--- src/rtl/pc_next_fetch_if.sv ---
// Fetch-stage bundle: PC register loop, instruction-memory handshake, redirect/stall inputs and IF/ID outputs.
// The master modport belongs to pc_next_fetch; the slave modport belongs to the surrounding pipeline/memory.
interface pc_next_fetch_if;
    logic [31:0] currentPC;
    logic [31:0] newPC;
    logic        imem_req;
    logic [31:0] imem_addr;
    logic        imem_ack;
    logic [31:0] imem_rdata;
    logic        redirect_valid;
    logic [31:0] redirect_target;
    logic        id_stall;
    logic        ifid_valid;
    logic [31:0] ifid_pc;
    logic [31:0] ifid_instr;
    logic        fetch_fault;

    modport master (
        input  currentPC, imem_ack, imem_rdata, redirect_valid, redirect_target, id_stall,
        output newPC, imem_req, imem_addr, ifid_valid, ifid_pc, ifid_instr, fetch_fault
    );

    modport slave (
        output currentPC, imem_ack, imem_rdata, redirect_valid, redirect_target, id_stall,
        input  newPC, imem_req, imem_addr, ifid_valid, ifid_pc, ifid_instr, fetch_fault
    );
endinterface

--- src/rtl/pc_next_fetch.sv ---
// Instruction-fetch stage: drives next-PC, issues imem requests at currentPC and loads IF/ID.
// Optional FETCH_MISALIGN_CHECK_EN: misaligned redirects raise a sticky fetch_fault and halt fetch.
module pc_next_fetch #(
    parameter logic [31:0] NOP_INSTR = 32'h0000_0013,
    parameter logic [31:0] PC_STEP   = 32'd4
) (
    input  logic           clk,
    input  logic           rst,
    pc_next_fetch_if.master bus
);

`ifdef FETCH_MISALIGN_CHECK_EN
    typedef enum logic [1:0] {S_REQ, S_DROP, S_HOLD, S_HALT} state_e;
`else
    typedef enum logic [1:0] {S_REQ, S_DROP, S_HOLD} state_e;
`endif

    state_e      state_q, state_d;
    logic [31:0] skid_pc_q, skid_pc_d;
    logic [31:0] skid_instr_q, skid_instr_d;
    logic [31:0] pend_target_q, pend_target_d;
    logic        ifid_valid_q, ifid_valid_d;
    logic [31:0] ifid_pc_q, ifid_pc_d;
    logic [31:0] ifid_instr_q, ifid_instr_d;
    logic        fault_q, fault_d;

    logic [31:0] target;
    logic        bad_target;
    logic [31:0] pc_seq;
    logic        have_load;
    logic [31:0] load_pc;
    logic [31:0] load_instr;

`ifdef FETCH_MISALIGN_CHECK_EN
    assign target     = bus.redirect_target;
    assign bad_target = |bus.redirect_target[1:0];
`else
    assign target     = {bus.redirect_target[31:2], 2'b00};
    assign bad_target = 1'b0;
`endif

    // Wraps naturally modulo 2^32.
    assign pc_seq = bus.currentPC + PC_STEP;

    always_comb begin
        state_d       = state_q;
        skid_pc_d     = skid_pc_q;
        skid_instr_d  = skid_instr_q;
        pend_target_d = pend_target_q;
        fault_d       = fault_q;
        bus.newPC     = bus.currentPC;
        bus.imem_req  = 1'b0;
        have_load     = 1'b0;
        load_pc       = bus.currentPC;
        load_instr    = bus.imem_rdata;

        case (state_q)
            S_REQ: begin
                bus.imem_req = 1'b1;
                if (bus.redirect_valid) begin
                    if (bad_target) begin
`ifdef FETCH_MISALIGN_CHECK_EN
                        fault_d = 1'b1;
                        state_d = S_HALT;
`endif
                    end else if (bus.imem_ack) begin
                        bus.newPC = target;
                    end else begin
                        pend_target_d = target;
                        state_d       = S_DROP;
                    end
                end else if (bus.imem_ack) begin
                    bus.newPC  = pc_seq;
                    have_load  = 1'b1;
                    if (bus.id_stall) begin
                        skid_pc_d    = bus.currentPC;
                        skid_instr_d = bus.imem_rdata;
                        state_d      = S_HOLD;
                    end
                end
            end

            S_DROP: begin
                // The outstanding request must complete before the new target can be issued.
                bus.imem_req = 1'b1;
                if (bus.redirect_valid) begin
                    if (bad_target) begin
`ifdef FETCH_MISALIGN_CHECK_EN
                        fault_d = 1'b1;
                        state_d = S_HALT;
`endif
                    end else if (bus.imem_ack) begin
                        bus.newPC = target;
                        state_d   = S_REQ;
                    end else begin
                        pend_target_d = target;
                    end
                end else if (bus.imem_ack) begin
                    bus.newPC = pend_target_q;
                    state_d   = S_REQ;
                end
            end

            S_HOLD: begin
                have_load  = 1'b1;
                load_pc    = skid_pc_q;
                load_instr = skid_instr_q;
                if (bus.redirect_valid) begin
                    if (bad_target) begin
`ifdef FETCH_MISALIGN_CHECK_EN
                        fault_d = 1'b1;
                        state_d = S_HALT;
`endif
                    end else begin
                        bus.newPC = target;
                        state_d   = S_REQ;
                    end
                end else if (!bus.id_stall) begin
                    state_d = S_REQ;
                end
            end

            default: begin
`ifdef FETCH_MISALIGN_CHECK_EN
                state_d = S_HALT;
`else
                state_d = S_REQ;
`endif
            end
        endcase
    end

    // IF/ID: redirect flushes, then stall holds, then load or bubble.
    always_comb begin
        ifid_valid_d = ifid_valid_q;
        ifid_pc_d    = ifid_pc_q;
        ifid_instr_d = ifid_instr_q;
        if (bus.redirect_valid) begin
            ifid_valid_d = 1'b0;
            ifid_instr_d = NOP_INSTR;
        end else if (bus.id_stall) begin
            ifid_valid_d = ifid_valid_q;
        end else if (have_load) begin
            ifid_valid_d = 1'b1;
            ifid_pc_d    = load_pc;
            ifid_instr_d = load_instr;
        end else begin
            ifid_valid_d = 1'b0;
        end
    end

    always_ff @(posedge clk) begin
        if (rst) begin
            state_q       <= S_REQ;
            skid_pc_q     <= 32'd0;
            skid_instr_q  <= 32'd0;
            pend_target_q <= 32'd0;
            ifid_valid_q  <= 1'b0;
            ifid_pc_q     <= 32'd0;
            ifid_instr_q  <= NOP_INSTR;
            fault_q       <= 1'b0;
        end else begin
            state_q       <= state_d;
            skid_pc_q     <= skid_pc_d;
            skid_instr_q  <= skid_instr_d;
            pend_target_q <= pend_target_d;
            ifid_valid_q  <= ifid_valid_d;
            ifid_pc_q     <= ifid_pc_d;
            ifid_instr_q  <= ifid_instr_d;
            fault_q       <= fault_d;
        end
    end

    assign bus.imem_addr  = bus.currentPC;
    assign bus.ifid_valid = ifid_valid_q;
    assign bus.ifid_pc    = ifid_pc_q;
    assign bus.ifid_instr = ifid_instr_q;
`ifdef FETCH_MISALIGN_CHECK_EN
    assign bus.fetch_fault = fault_q;
`else
    assign bus.fetch_fault = 1'b0;
    logic unused_fault;
    assign unused_fault = fault_q;
`endif

endmodule

--- src/flat_wrapper.sv ---
// flat-port wrapper written by rule: the top's interface ports become plain ports
module pc_next_fetch_flat 
#(
    parameter logic [31:0] NOP_INSTR = 32'h0000_0013,
    parameter logic [31:0] PC_STEP   = 32'd4
)
  (clk, rst, bus_currentPC, bus_imem_ack, bus_imem_rdata, bus_redirect_valid, bus_redirect_target, bus_id_stall, bus_newPC, bus_imem_req, bus_imem_addr, bus_ifid_valid, bus_ifid_pc, bus_ifid_instr, bus_fetch_fault);
  pc_next_fetch_if bus_i ();
  input  logic clk;
  input  logic rst;
  input wire logic [$bits(bus_i.currentPC)-1:0] bus_currentPC;
  input wire logic [$bits(bus_i.imem_ack)-1:0] bus_imem_ack;
  input wire logic [$bits(bus_i.imem_rdata)-1:0] bus_imem_rdata;
  input wire logic [$bits(bus_i.redirect_valid)-1:0] bus_redirect_valid;
  input wire logic [$bits(bus_i.redirect_target)-1:0] bus_redirect_target;
  input wire logic [$bits(bus_i.id_stall)-1:0] bus_id_stall;
  output wire logic [$bits(bus_i.newPC)-1:0] bus_newPC;
  output wire logic [$bits(bus_i.imem_req)-1:0] bus_imem_req;
  output wire logic [$bits(bus_i.imem_addr)-1:0] bus_imem_addr;
  output wire logic [$bits(bus_i.ifid_valid)-1:0] bus_ifid_valid;
  output wire logic [$bits(bus_i.ifid_pc)-1:0] bus_ifid_pc;
  output wire logic [$bits(bus_i.ifid_instr)-1:0] bus_ifid_instr;
  output wire logic [$bits(bus_i.fetch_fault)-1:0] bus_fetch_fault;
  assign bus_i.currentPC = bus_currentPC;
  assign bus_i.imem_ack = bus_imem_ack;
  assign bus_i.imem_rdata = bus_imem_rdata;
  assign bus_i.redirect_valid = bus_redirect_valid;
  assign bus_i.redirect_target = bus_redirect_target;
  assign bus_i.id_stall = bus_id_stall;
  assign bus_newPC = bus_i.newPC;
  assign bus_imem_req = bus_i.imem_req;
  assign bus_imem_addr = bus_i.imem_addr;
  assign bus_ifid_valid = bus_i.ifid_valid;
  assign bus_ifid_pc = bus_i.ifid_pc;
  assign bus_ifid_instr = bus_i.ifid_instr;
  assign bus_fetch_fault = bus_i.fetch_fault;
  pc_next_fetch #(.NOP_INSTR(NOP_INSTR), .PC_STEP(PC_STEP)) u_core (.clk(clk), .rst(rst), .bus(bus_i));
endmodule
--- config.mk ---
export PLATFORM = ihp-sg13g2
export DESIGN_NAME = pc_next_fetch_flat
export DESIGN_NICKNAME = d
export VERILOG_FILES = /design/src/rtl/pc_next_fetch_if.sv /design/src/rtl/pc_next_fetch.sv /design/src/flat_wrapper.sv
export SDC_FILE = /design/constraint.sdc
export NUM_CORES = 1
export LEC_CHECK = 0
export BUFFER_PORTS_ARGS = -buffer_cell sg13g2_buf_2
export CORE_MARGIN = 24
export CORE_UTILIZATION = 45
export DETAILED_ROUTE_END_ITERATION = 8
export GPL_TIMING_DRIVEN = 0
export PLACE_DENSITY = 0.79
export SYNTH_ARGS = -nofsm -noshare
export SYNTH_HDL_FRONTEND = slang
export SYNTH_SLANG_ARGS = --single-unit
--- constraint.sdc ---
create_clock -name clk -period 2.63 [get_ports clk]
set_input_delay 0.526 -clock clk [delete_from_list [all_inputs] [get_ports clk]]
set_output_delay 0.526 -clock clk [all_outputs]
set_load 0.02 [all_outputs]
==> qor.csv, run 1 <==
stage,metric,value,unit
status,outcome,"finished, violations left",
status,failing checks,max-fanout violations,
critical_path,critical path's slowest cell,nand3_1,
clock_tree,hold buffers post-CTS,0,
placement,DP HPWL,40.2,mm
sta,RSZ-0062 raised after global routing,false,
logic_synthesis,XOR/XNOR Fraction of Synth Area,0.675,%
logic_synthesis,compound-gate portion of the synthesized area,11.9,%
routing,Remaining DRCs,0,
floorplan,starting density of the core,45.7,%
final_layout,post-route design area,22400,um2
placement,DP Area,20800,um2
power_and_ir_drop,Power per Cell Area,304,nW/um2
logic_synthesis,dominant cell type by area after synthesis,dfrbpq_1,
sta,Clock Skews,0.0159,ns
floorplan,io pins,232,
floorplan,# rows,51,
routing,vias,9788,
logic_synthesis,largest family of logic cells by synthesized area,simple AND/OR/NAND/NOR gates,
final_layout,ant diodes,0,
floorplan,Tapcell Cnt,0,
global_routing,first-pass GRT wire length,73.4,mm
critical_path,"Largest stage delay, worst path",0.19,ns
routing,drt total wl,49.9,mm
clock_tree,CTS Sinks,161,
floorplan,Die ar.,59300,um2
global_routing,vias in the first global route,9677,
sta,Max Transition Viols Final,0,
sta,Final Hold Vio Count,0,
routing,Pre-antenna DRT Iters,5,
logic_synthesis,Cells after Synth,1162,
critical_path,CP Class,input port to primary output,
global_routing,gr ovfl total,0,
clock_tree,maximum clock path buffer count,3,
sta,Final setup viols,0,
logic_synthesis,sequential share of the synthesized area,45.8,%
sta,Max Clock Freq,388,MHz
sta,max_slew headroom,84.8,%
final_layout,share of cells above drive strength 1,18.3,%
logic_synthesis,Synthesis Warnings,1,
clock_tree,Worst-path clk slew,0.03,ns
routing,Avg WL per Cell,30.1,um
critical_path,CP Data Required Time,2.10,ns
logic_synthesis,synthesized area,17200,um2
floorplan,die height,244,um
logic_synthesis,mean post-synth cell area,14.8,um2
global_routing,antenna violations before repair,0,
clock_tree,CTS root buf,buf_8,
logic_synthesis,Yosys top cell area share,45.8,%
critical_path,Worst setup EP type,primary output,
routing,vias per inst,5.90,
sta,period utilization,98.1,%
critical_path,crit path DAT,2.05,ns
final_layout,P&R area growth vs syn,29.9,%
power_and_ir_drop,Max IR drop VDD,6930,uV
worst_hold_path,hold path cells,2,
placement,DP Worst Slack,-0.0893,ns
placement,Placer Congestion,0.562,
critical_path,worst reg2reg path depth,11,
logic_synthesis,Yosys cell types,36,
logic_synthesis,multiplexer share of the synthesized area,7.50,%
sta,Worst Slack Setup Final,0.0510,ns
routing,DR iter-0 viols,731,
clock_tree,CTS Buf Count,49,
critical_path,"Cell Chain, Critical Path","buf_4, buf_2, buf_2, buf_1, buf_2, buf_1, buf_2, a22oi_1, inv_1, a22oi_1, nand3_1, buf_2",
global_routing,largest net degree at the start of global routing,17,
final_layout,post-layout util,59.4,%
logic_synthesis,Yosys reg bits,161,
clock_tree,H-tree depth,5,
floorplan,Die W,244,um
routing,DRT antenna net count,0,
logic_synthesis,ys flop type,dfrbpq_1,
clock_tree,Worst-Skew Late Latency,0.38,ns
worst_hold_path,Hold Path Class,register to register,
sta,max-fanout violation count,1,
floorplan,Core Area,37700,um2
placement,placed insts,1603,
sta,Slew @ Worst Pin,0.381,ns
clock_tree,CTS tree,done,
job,Max Cap Viol,0,
final_layout,# nets final,1760,
sta,Tmin final,2.58,ns
placement,Port Buffers,201,
power_and_ir_drop,Lkg Pwr,1080,nW
critical_path,CP most frequent cell,buf_2,
logic_synthesis,Simple-Gate Fraction of Synth Area,25.3,%
final_layout,Finished Layout Cells,1658,
critical_path,crit start category,input port,
sta,hold slack,0.297,ns
logic_synthesis,Area contributors post-synth,"dfrbpq_1, nand2_1, mux2_1",
global_routing,gr usage total,11.0,%
critical_path,CP max FO,8,
[synth_stat cells (10+ instances only)]
| cell | count |
|---|---|
| a22oi_1 | 32 |
| buf_1 | 112 |
| and2_1 | 13 |
| nand3_1 | 21 |
| dfrbpq_1 | 161 |
| nand4_1 | 16 |
| mux2_1 | 70 |
| inv_1 | 24 |
| buf_2 | 19 |
| nand2_1 | 216 |
| buf_8 | 10 |
| a221oi_1 | 13 |
| nor3_1 | 76 |
| o21ai_1 | 37 |
| a21oi_1 | 119 |
| nor2b_1 | 13 |
| nor2_1 | 151 |
[routing by layer]
layer	GRT usage, %	routed length [um]	vias to the layer above	share of wire, %
Metal5	0	101	-	0.20
Metal4	0.471	3250	14	6.5
Metal3	17.5	22200	433	44
Metal2	27.1	24400	4501	49
Metal1	-	-	4840	-
[final timing paths]
path                                          end  slack, ns                                 from
max                                 bus_newPC[29]       0.05                   bus_redirect_valid
min           u_core.skid_instr_q[6]$_SDFFE_PP0P_       0.30  u_core.skid_instr_q[6]$_SDFFE_PP0P_
max reg2reg  u_core.skid_instr_q[23]$_SDFFE_PP0P_       0.77       u_core.state_q[1]$_SDFFE_PP0P_
min reg2reg   u_core.skid_instr_q[6]$_SDFFE_PP0P_       0.30  u_core.skid_instr_q[6]$_SDFFE_PP0P_
[registers in the layout, summed over array words and instances (netlist names)]
signal                 cells
u_core.bus.ifid_instr     32
u_core.bus.ifid_pc        32
u_core.skid_instr_q       32
u_core.skid_pc_q          32
u_core.pend_target_q      30
u_core.state_q             2
u_core.bus.ifid_valid      1
[worst max-delay path: cells and delay by family]
family	cells	cell delay [ns]
buffers and inverters	9	1.07
AO/OA/AOI/OAI	2	0.25
AND/OR/NAND/NOR	1	0.19
[final cells by class]
cell class	count	area, um2
multi-input cells	826	7810
inverters	24	132
repair buffers	286	2470
flip-flops and latches	161	7890
clock inverters	1	5.44
plain buffers	149	1370
tie cells	162	1180
clock buffers	49	1500
fillers	2050	15300
[power by group]
part	internal [W]	total, W	switching [W]
clock network	0.00180	0.00265	0.000842
registers	0.00341	0.00344	0.0000264
logic	0.000273	0.000718	0.000445
total	0.00549	0.00681	0.00131
[through the flow]
| stage | total power, W | TNS, ns |
|---|---|---|
| after floorplan | 0.00387 | 0 |
| after global placement | 0.00412 | 0 |
| after detailed placement | 0.00417 | -0.295 |
| after CTS | 0.00680 | 0 |
| after global routing | 0.00700 | 0 |
| final | 0.00681 | 0 |
[kinds of logic after synthesis]
group | after synthesis
other | 2
muxes | 71
xor gates and xnor gates | 8
AOI/OAI and AO/OA | 209
and+or+nand+nor | 538
DFF | 161
buffers and inverters | 173
[layout by cell type (no fill, tap or decap), types with 21 or more instances in the layout]
master    netlist  routed
a22oi_1        32      32
buf_1         112     187
buf_2          19     228
inv_1          24      24
nor3_1         76      76
nor2_1        151     151
tiehi           1     161
a21oi_1       119     118
nand3_1        21      21
o21ai_1        37      37
nand2_1       216     216
buf_8          10      43
dfrbpq_1      161     161
mux2_1         70      70
[what timing repair did]
| item | in CTS | in global routing |
|---|---|---|
| resized for setup | 4 | 10 |
| pin swaps | 3 | 9 |
| setup buffers | 2 | 3 |
| setup endpoints to repair | 11 | 17 |
Note: power is estimated with default switching activity, not from simulation.
==> inputs of run 2 (changes only) <==
- RECOVER_POWER: unset -> 100
==> run 2 against run 1 <==
The run still ends with max-fanout violations unresolved. Combinational power is 3% lower. Maximum frequency increased by 0.47%. Sequential cell count unchanged. Power is 0.27% lower.
==> qor.csv, run 2 (same netlist as run 1, synthesis figures left out) <==
stage,metric,value,unit,change
clock_tree,CTS Buf Count,49,,unchanged
global_routing,gr ovfl total,0,,unchanged
sta,Tmin final,2.57,ns,-0.0121 ns
critical_path,CP max FO,8,,unchanged
floorplan,Tapcell Cnt,0,,unchanged
power_and_ir_drop,Max IR drop VDD,6950,uV,+0.30%
final_layout,ant diodes,0,,unchanged
routing,routed wl Metal4,3.27,mm,+0.46%
routing,drt total wl,49.8,mm,-0.30%
worst_hold_path,Hold Path Class,register to register,,
floorplan,die height,244,um,unchanged
clock_tree,CTS root buf,buf_8,,
final_layout,share of cells above drive strength 1,10.6,%,-7.8 points
critical_path,CP Class,input port to primary output,,
final_layout,# nets final,1760,,unchanged
sta,Slew @ Worst Pin,0.386,ns,+0.00500 ns
final_layout,"most common cell after layout, fill and taps aside",buf_1,,
power_and_ir_drop,Power per Cell Area,307,nW/um2,+0.82%
placement,DP Worst Slack,-0.0893,ns,unchanged
sta,max-fanout violation count,1,,unchanged
global_routing,largest net degree at the start of global routing,17,,unchanged
critical_path,critical path's slowest cell,nand3_1,,
worst_hold_path,hold_sp,u_core.skid_instr_q[6]$_SDFFE_PP0P_,,
global_routing,antenna violations before repair,0,,unchanged
floorplan,# rows,51,,unchanged
critical_path,"Cell Chain, Critical Path","buf_4, buf_1, buf_2, buf_1, buf_2, buf_1, buf_2, a22oi_1, inv_1, a22oi_1, nand3_1, buf_2",,
final_layout,P&R area growth vs syn,28.5,%,
floorplan,Die W,244,um,unchanged
critical_path,Worst Setup SP,bus_redirect_valid,,
final_layout,post-layout util,58.7,%,-0.64 points
final_layout,most frequent cells in the layout,"buf_1, nand2_1, dfrbpq_1, tiehi, nor2_1",,
critical_path,crit path DAT,2.04,ns,about the same
routing,Remaining DRCs,0,,unchanged
status,outcome,"finished, violations left",,
critical_path,Worst setup EP type,primary output,,
floorplan,Die ar.,59300,um2,unchanged
critical_path,worst flop-to-flop path startpoint,u_core.state_q[1]$_SDFFE_PP0P_,,
sta,max_slew headroom,84.6,%,-0.20 points
critical_path,"Largest stage delay, worst path",0.18,ns,about the same
routing,Metal3 routed WL,22.3,mm,+0.20%
placement,DP HPWL,40.2,mm,unchanged
global_routing,gr usage total,11.0,%,unchanged
placement,Port Buffers,201,,unchanged
final_layout,Finished Layout Cells,1658,,unchanged
routing,DR iter-0 viols,725,,-0.82%
job,Max Cap Viol,0,,unchanged
critical_path,CP most frequent cell,buf_2,,
floorplan,io pins,232,,unchanged
clock_tree,Worst-path clk slew,0.03,ns,about the same
sta,Worst Slack Setup Final,0.0631,ns,+0.0121 ns
sta,Final setup viols,0,,unchanged
routing,DRT antenna net count,0,,unchanged
floorplan,starting density of the core,45.7,%,unchanged
placement,placed insts,1603,,unchanged
sta,setup tns final,0,ns,unchanged
routing,Pre-antenna DRT Iters,5,,unchanged
floorplan,Core Area,37700,um2,unchanged
sta,Max Transition Viols Final,0,,unchanged
sta,Final Hold Vio Count,0,,unchanged
routing,vias,9833,,+0.46%
critical_path,crit start category,input port,,
global_routing,vias in the first global route,9677,,unchanged
clock_tree,Worst-Skew Late Latency,0.38,ns,about the same
routing,vias per inst,5.93,,+0.46%
routing,wl on Metal2,24.2,mm,-0.59%
critical_path,CP Data Required Time,2.10,ns,about the same
sta,Clock Skews,0.0132,ns,-0.00266 ns
sta,RSZ-0062 raised after global routing,false,,
sta,hold slack,0.298,ns,+0.000921 ns
routing,Avg WL per Cell,30.0,um,-0.30%
status,failing checks,max-fanout violations,,
sta,Max Clock Freq,390,MHz,+0.47%
clock_tree,CTS Sinks,161,,unchanged
global_routing,first-pass GRT wire length,73.4,mm,unchanged
clock_tree,CTS tree,done,,
placement,Placer Congestion,0.562,,unchanged
power_and_ir_drop,Lkg Pwr,1080,nW,-0.18%
sta,period utilization,97.6,%,-0.46 points
clock_tree,maximum clock path buffer count,3,,unchanged
clock_tree,H-tree depth,5,,unchanged
clock_tree,hold buffers post-CTS,0,,unchanged
run 2: cell count changes in the layout (fill, tap and decap cells not counted):
cell     change
nor2b_2      -1
buf_4        -1
buf_1      +128
buf_2      -127
nor2b_1      +1
run 2: worst max-delay path: cells and delay by family:
kind	cells	cell delay [ns]
buf+inv	9	1.09
compound gates	2	0.25
simple gates	1	0.18
run 2: stage by stage:
step | power, W | cell area [um2]
final | 0.00679 | 22100
after global routing | 0.00698 | 22100
after CTS | 0.00680 | 22300
after detailed placement | 0.00417 | 20800
after global placement | 0.00412 | 20200
after floorplan | 0.00387 | 18400
run 2: path summary, 6_finish.rpt:
| kind | endpoint | slack (ns) | cells after the start |
|---|---|---|---|
| hold reg to reg | u_core.skid_instr_q[6]$_SDFFE_PP0P_ | 0.30 | 2 |
| setup / recovery | bus_newPC[29] | 0.06 | 12 |
| setup reg to reg | u_core.skid_instr_q[23]$_SDFFE_PP0P_ | 0.75 | 11 |
| hold / removal | u_core.skid_instr_q[6]$_SDFFE_PP0P_ | 0.30 | 2 |
run 2: metal layers:
metal | vias to the layer above | global-route usage [%] | share of wire (%)
Metal5 | - | 0 | 0.070
Metal4 | 9 | 0.471 | 6.6
Metal3 | 434 | 17.5 | 45
Metal2 | 4553 | 27.1 | 49
Metal1 | 4837 | - | -
run 2: final cells by class:
cell class              count  area [um2]
inverters                  24         132
plain buffers             149        1340
clock inverters             1        5.44
clock buffers              49        1500
repair buffers            286        2260
multi-input cells         826        7810
flip-flops and latches    161        7890
fillers                  2113       15500
tie cells                 162        1180
run 2: repair_timing:
| action | CTS | global route |
|---|---|---|
| endpoints found under the hold margin | 0 | 0 |
| setup buffers | 2 | 3 |
| gates cloned | 0 | 0 |
| pin swaps | 3 | 9 |
| endpoints found under the setup margin | 11 | 17 |
| resized for setup | 4 | 10 |
run 2: power breakdown:
part | switching (W) | internal, W
registers | 0.0000259 | 0.00341
logic | 0.000443 | 0.000255
clock network | 0.000844 | 0.00180
==> inputs of run 3 (changes only) <==
- CTS_BUF_LIST: unset -> sg13g2_buf_4 sg13g2_buf_8
==> run 3 against run 2 <==
Sequential share of layout area grew 0.59 points. Critical endpoint is now bus_newPC[27]. Highest routed layer unchanged. Critical path type unchanged. The run still ends with max-fanout violations unresolved. Sequential power is essentially flat. Global-route usage shrank 0.057 points. Register-to-register slack is essentially flat. Hold slack gained 0.00053 ns. Final area shrank 1.6%.
==> qor.csv, run 3 (same netlist as run 1, synthesis figures left out) <==
stage,metric,value,unit,change
clock_tree,CTS tree,done,,
final_layout,share of cells above drive strength 1,11.1,%,+0.50 points
clock_tree,H-tree depth,5,,unchanged
global_routing,gr usage total,10.9,%,-0.057 points
floorplan,Die W,244,um,unchanged
clock_tree,hold buffers post-CTS,0,,unchanged
sta,Final setup viols,0,,unchanged
power_and_ir_drop,Max IR drop VDD,11600,uV,+67%
status,failing checks,max-fanout violations,,
clock_tree,Worst-path clk slew,0.03,ns,about the same
routing,vias,9757,,-0.77%
final_layout,post-route design area,21800,um2,-1.6%
critical_path,crit path DAT,2.07,ns,+0.03 ns
placement,DP Worst Slack,-0.0893,ns,unchanged
sta,max_slew headroom,85.0,%,+0.41 points
final_layout,# nets final,1758,,-0.11%
routing,DR iter-0 viols,704,,-2.9%
final_layout,"most common cell after layout, fill and taps aside",buf_1,,
critical_path,"Cell Chain, Critical Path","buf_4, buf_1, nand4_1, nor4_2, buf_8, buf_2, nand4_1, xor2_1, o21ai_1, buf_2",,
clock_tree,CTS Buf Count,49,,unchanged
global_routing,largest net degree at the start of global routing,17,,unchanged
critical_path,critical path's slowest cell,nor4_2,,
placement,DP HPWL,40.2,mm,unchanged
clock_tree,CTS root buf,buf_8,,
critical_path,CP Class,input port to primary output,,
clock_tree,Worst-Skew Late Latency,0.31,ns,-0.07 ns
sta,Slew @ Worst Pin,0.376,ns,-0.0104 ns
routing,drt total wl,49.4,mm,-0.84%
floorplan,# rows,51,,unchanged
routing,Avg WL per Cell,29.8,um,-0.72%
sta,period utilization,98.8,%,+1.2 points
critical_path,crit start category,input port,,
sta,Clock Skews,0.00563,ns,-0.00757 ns
routing,Pre-antenna DRT Iters,5,,unchanged
sta,RSZ-0062 raised after global routing,true,,
sta,max-fanout violation count,1,,unchanged
final_layout,ant diodes,0,,unchanged
floorplan,Tapcell Cnt,0,,unchanged
worst_hold_path,Hold Path Class,register to register,,
sta,Max Clock Freq,385,MHz,-1.2%
critical_path,Worst setup EP type,primary output,,
floorplan,io pins,232,,unchanged
final_layout,P&R area growth vs syn,26.4,%,
sta,Final Hold Vio Count,0,,unchanged
global_routing,gr ovfl total,0,,unchanged
clock_tree,CTS Sinks,161,,unchanged
floorplan,starting density of the core,45.7,%,unchanged
global_routing,first-pass GRT wire length,72.9,mm,-0.78%
placement,Placer Congestion,0.562,,unchanged
clock_tree,maximum clock path buffer count,3,,unchanged
placement,Port Buffers,201,,unchanged
critical_path,CP Data Required Time,2.10,ns,about the same
floorplan,Core Area,37700,um2,unchanged
routing,Remaining DRCs,0,,unchanged
floorplan,die height,244,um,unchanged
sta,Tmin final,2.60,ns,+0.0322 ns
power_and_ir_drop,"Power, Total",0.00627,W,-7.6%
status,outcome,"finished, violations left",,
global_routing,antenna violations before repair,0,,unchanged
critical_path,"Largest stage delay, worst path",0.26,ns,+0.08 ns
critical_path,CP max FO,8,,unchanged
job,Max Cap Viol,0,,unchanged
sta,Worst Slack Setup Final,0.0309,ns,-0.0322 ns
sta,Max Transition Viols Final,0,,unchanged
routing,DRT antenna net count,0,,unchanged
placement,DP Area,20800,um2,unchanged
power_and_ir_drop,Lkg Pwr,1090,nW,+0.48%
global_routing,vias in the first global route,9659,,-0.19%
floorplan,Die ar.,59300,um2,unchanged
power_and_ir_drop,Power per Cell Area,288,nW/um2,-6.1%
final_layout,most frequent cells in the layout,"buf_1, nand2_1, dfrbpq_1, tiehi, nor2_1",,
sta,setup tns final,0,ns,unchanged
routing,vias per inst,5.89,,-0.65%
[run 3: changes by cell type in the layout (fill, tap and decap cells not counted)]
| cell | change |
|---|---|
| buf_1 | -11 |
| buf_4 | -2 |
| buf_16 | -16 |
| buf_2 | +11 |
| inv_1 | +1 |
| inv_2 | -1 |
| buf_8 | +16 |
[run 3: final cells by class]
cell class | count | area, um2
tie cells | 162 | 1180
fillers | 2174 | 15900
clock inverters | 1 | 5.44
plain buffers | 149 | 1330
clock buffers | 49 | 1160
inverters | 24 | 131
repair buffers | 284 | 2260
multi-input cells | 826 | 7810
flip-flops and latches | 161 | 7890
[run 3: layer usage]
layer	track usage [%]	up-vias	routed length, um
Metal5	0	-	125
Metal4	0.700	14	3070
Metal3	17.4	427	22100
Metal2	26.7	4483	24000
Metal1	-	4833	-
[run 3: stage by stage]
step                utilization, %  cells  hold WS [ns]
floorplan                        -   1322         0.275
global placement              53.6   1523         0.285
detailed placement            55.2   1603         0.287
CTS                           58.3   1654         0.295
global route                  57.8   1656         0.311
finish                        57.8   1656         0.299
[run 3: final timing paths]
| path | slack [ns] | cells past startpoint | startpoint | end |
|---|---|---|---|---|
| worst max register to register | 0.75 | 11 | u_core.state_q[1]$_SDFFE_PP0P_ | u_core.skid_instr_q[13]$_SDFFE_PP0P_ |
| worst max-delay path | 0.03 | 10 | bus_currentPC[11] | bus_newPC[27] |
| worst min register to register | 0.30 | 2 | u_core.skid_pc_q[18]$_SDFFE_PP0P_ | u_core.skid_pc_q[18]$_SDFFE_PP0P_ |
| worst min-delay path | 0.30 | 2 | u_core.skid_pc_q[18]$_SDFFE_PP0P_ | u_core.skid_pc_q[18]$_SDFFE_PP0P_ |
[run 3: what timing repair did]
item / 4_1_cts / 5_1_grt
pin swaps: 2 / 5
endpoints found under the hold margin: 0 / 0
setup buffers: 1 / 2
resized for setup: 3 / 8
setup endpoints to repair: 9 / 15
[run 3: report_power, final]
part,internal [W],total (W),switching (W)
registers,0.00341,0.00344,0.0000259
logic,0.000257,0.000700,0.000442
clock network,0.00136,0.00213,0.000764
total,0.00504,0.00627,0.00123
[run 3: worst max-delay path: cells and delay by family]
family,cells,cell delay (ns)
simple gates,3,0.60
compound gates,1,0.17
xor+xnor,1,0.13
buf+inv,5,0.63
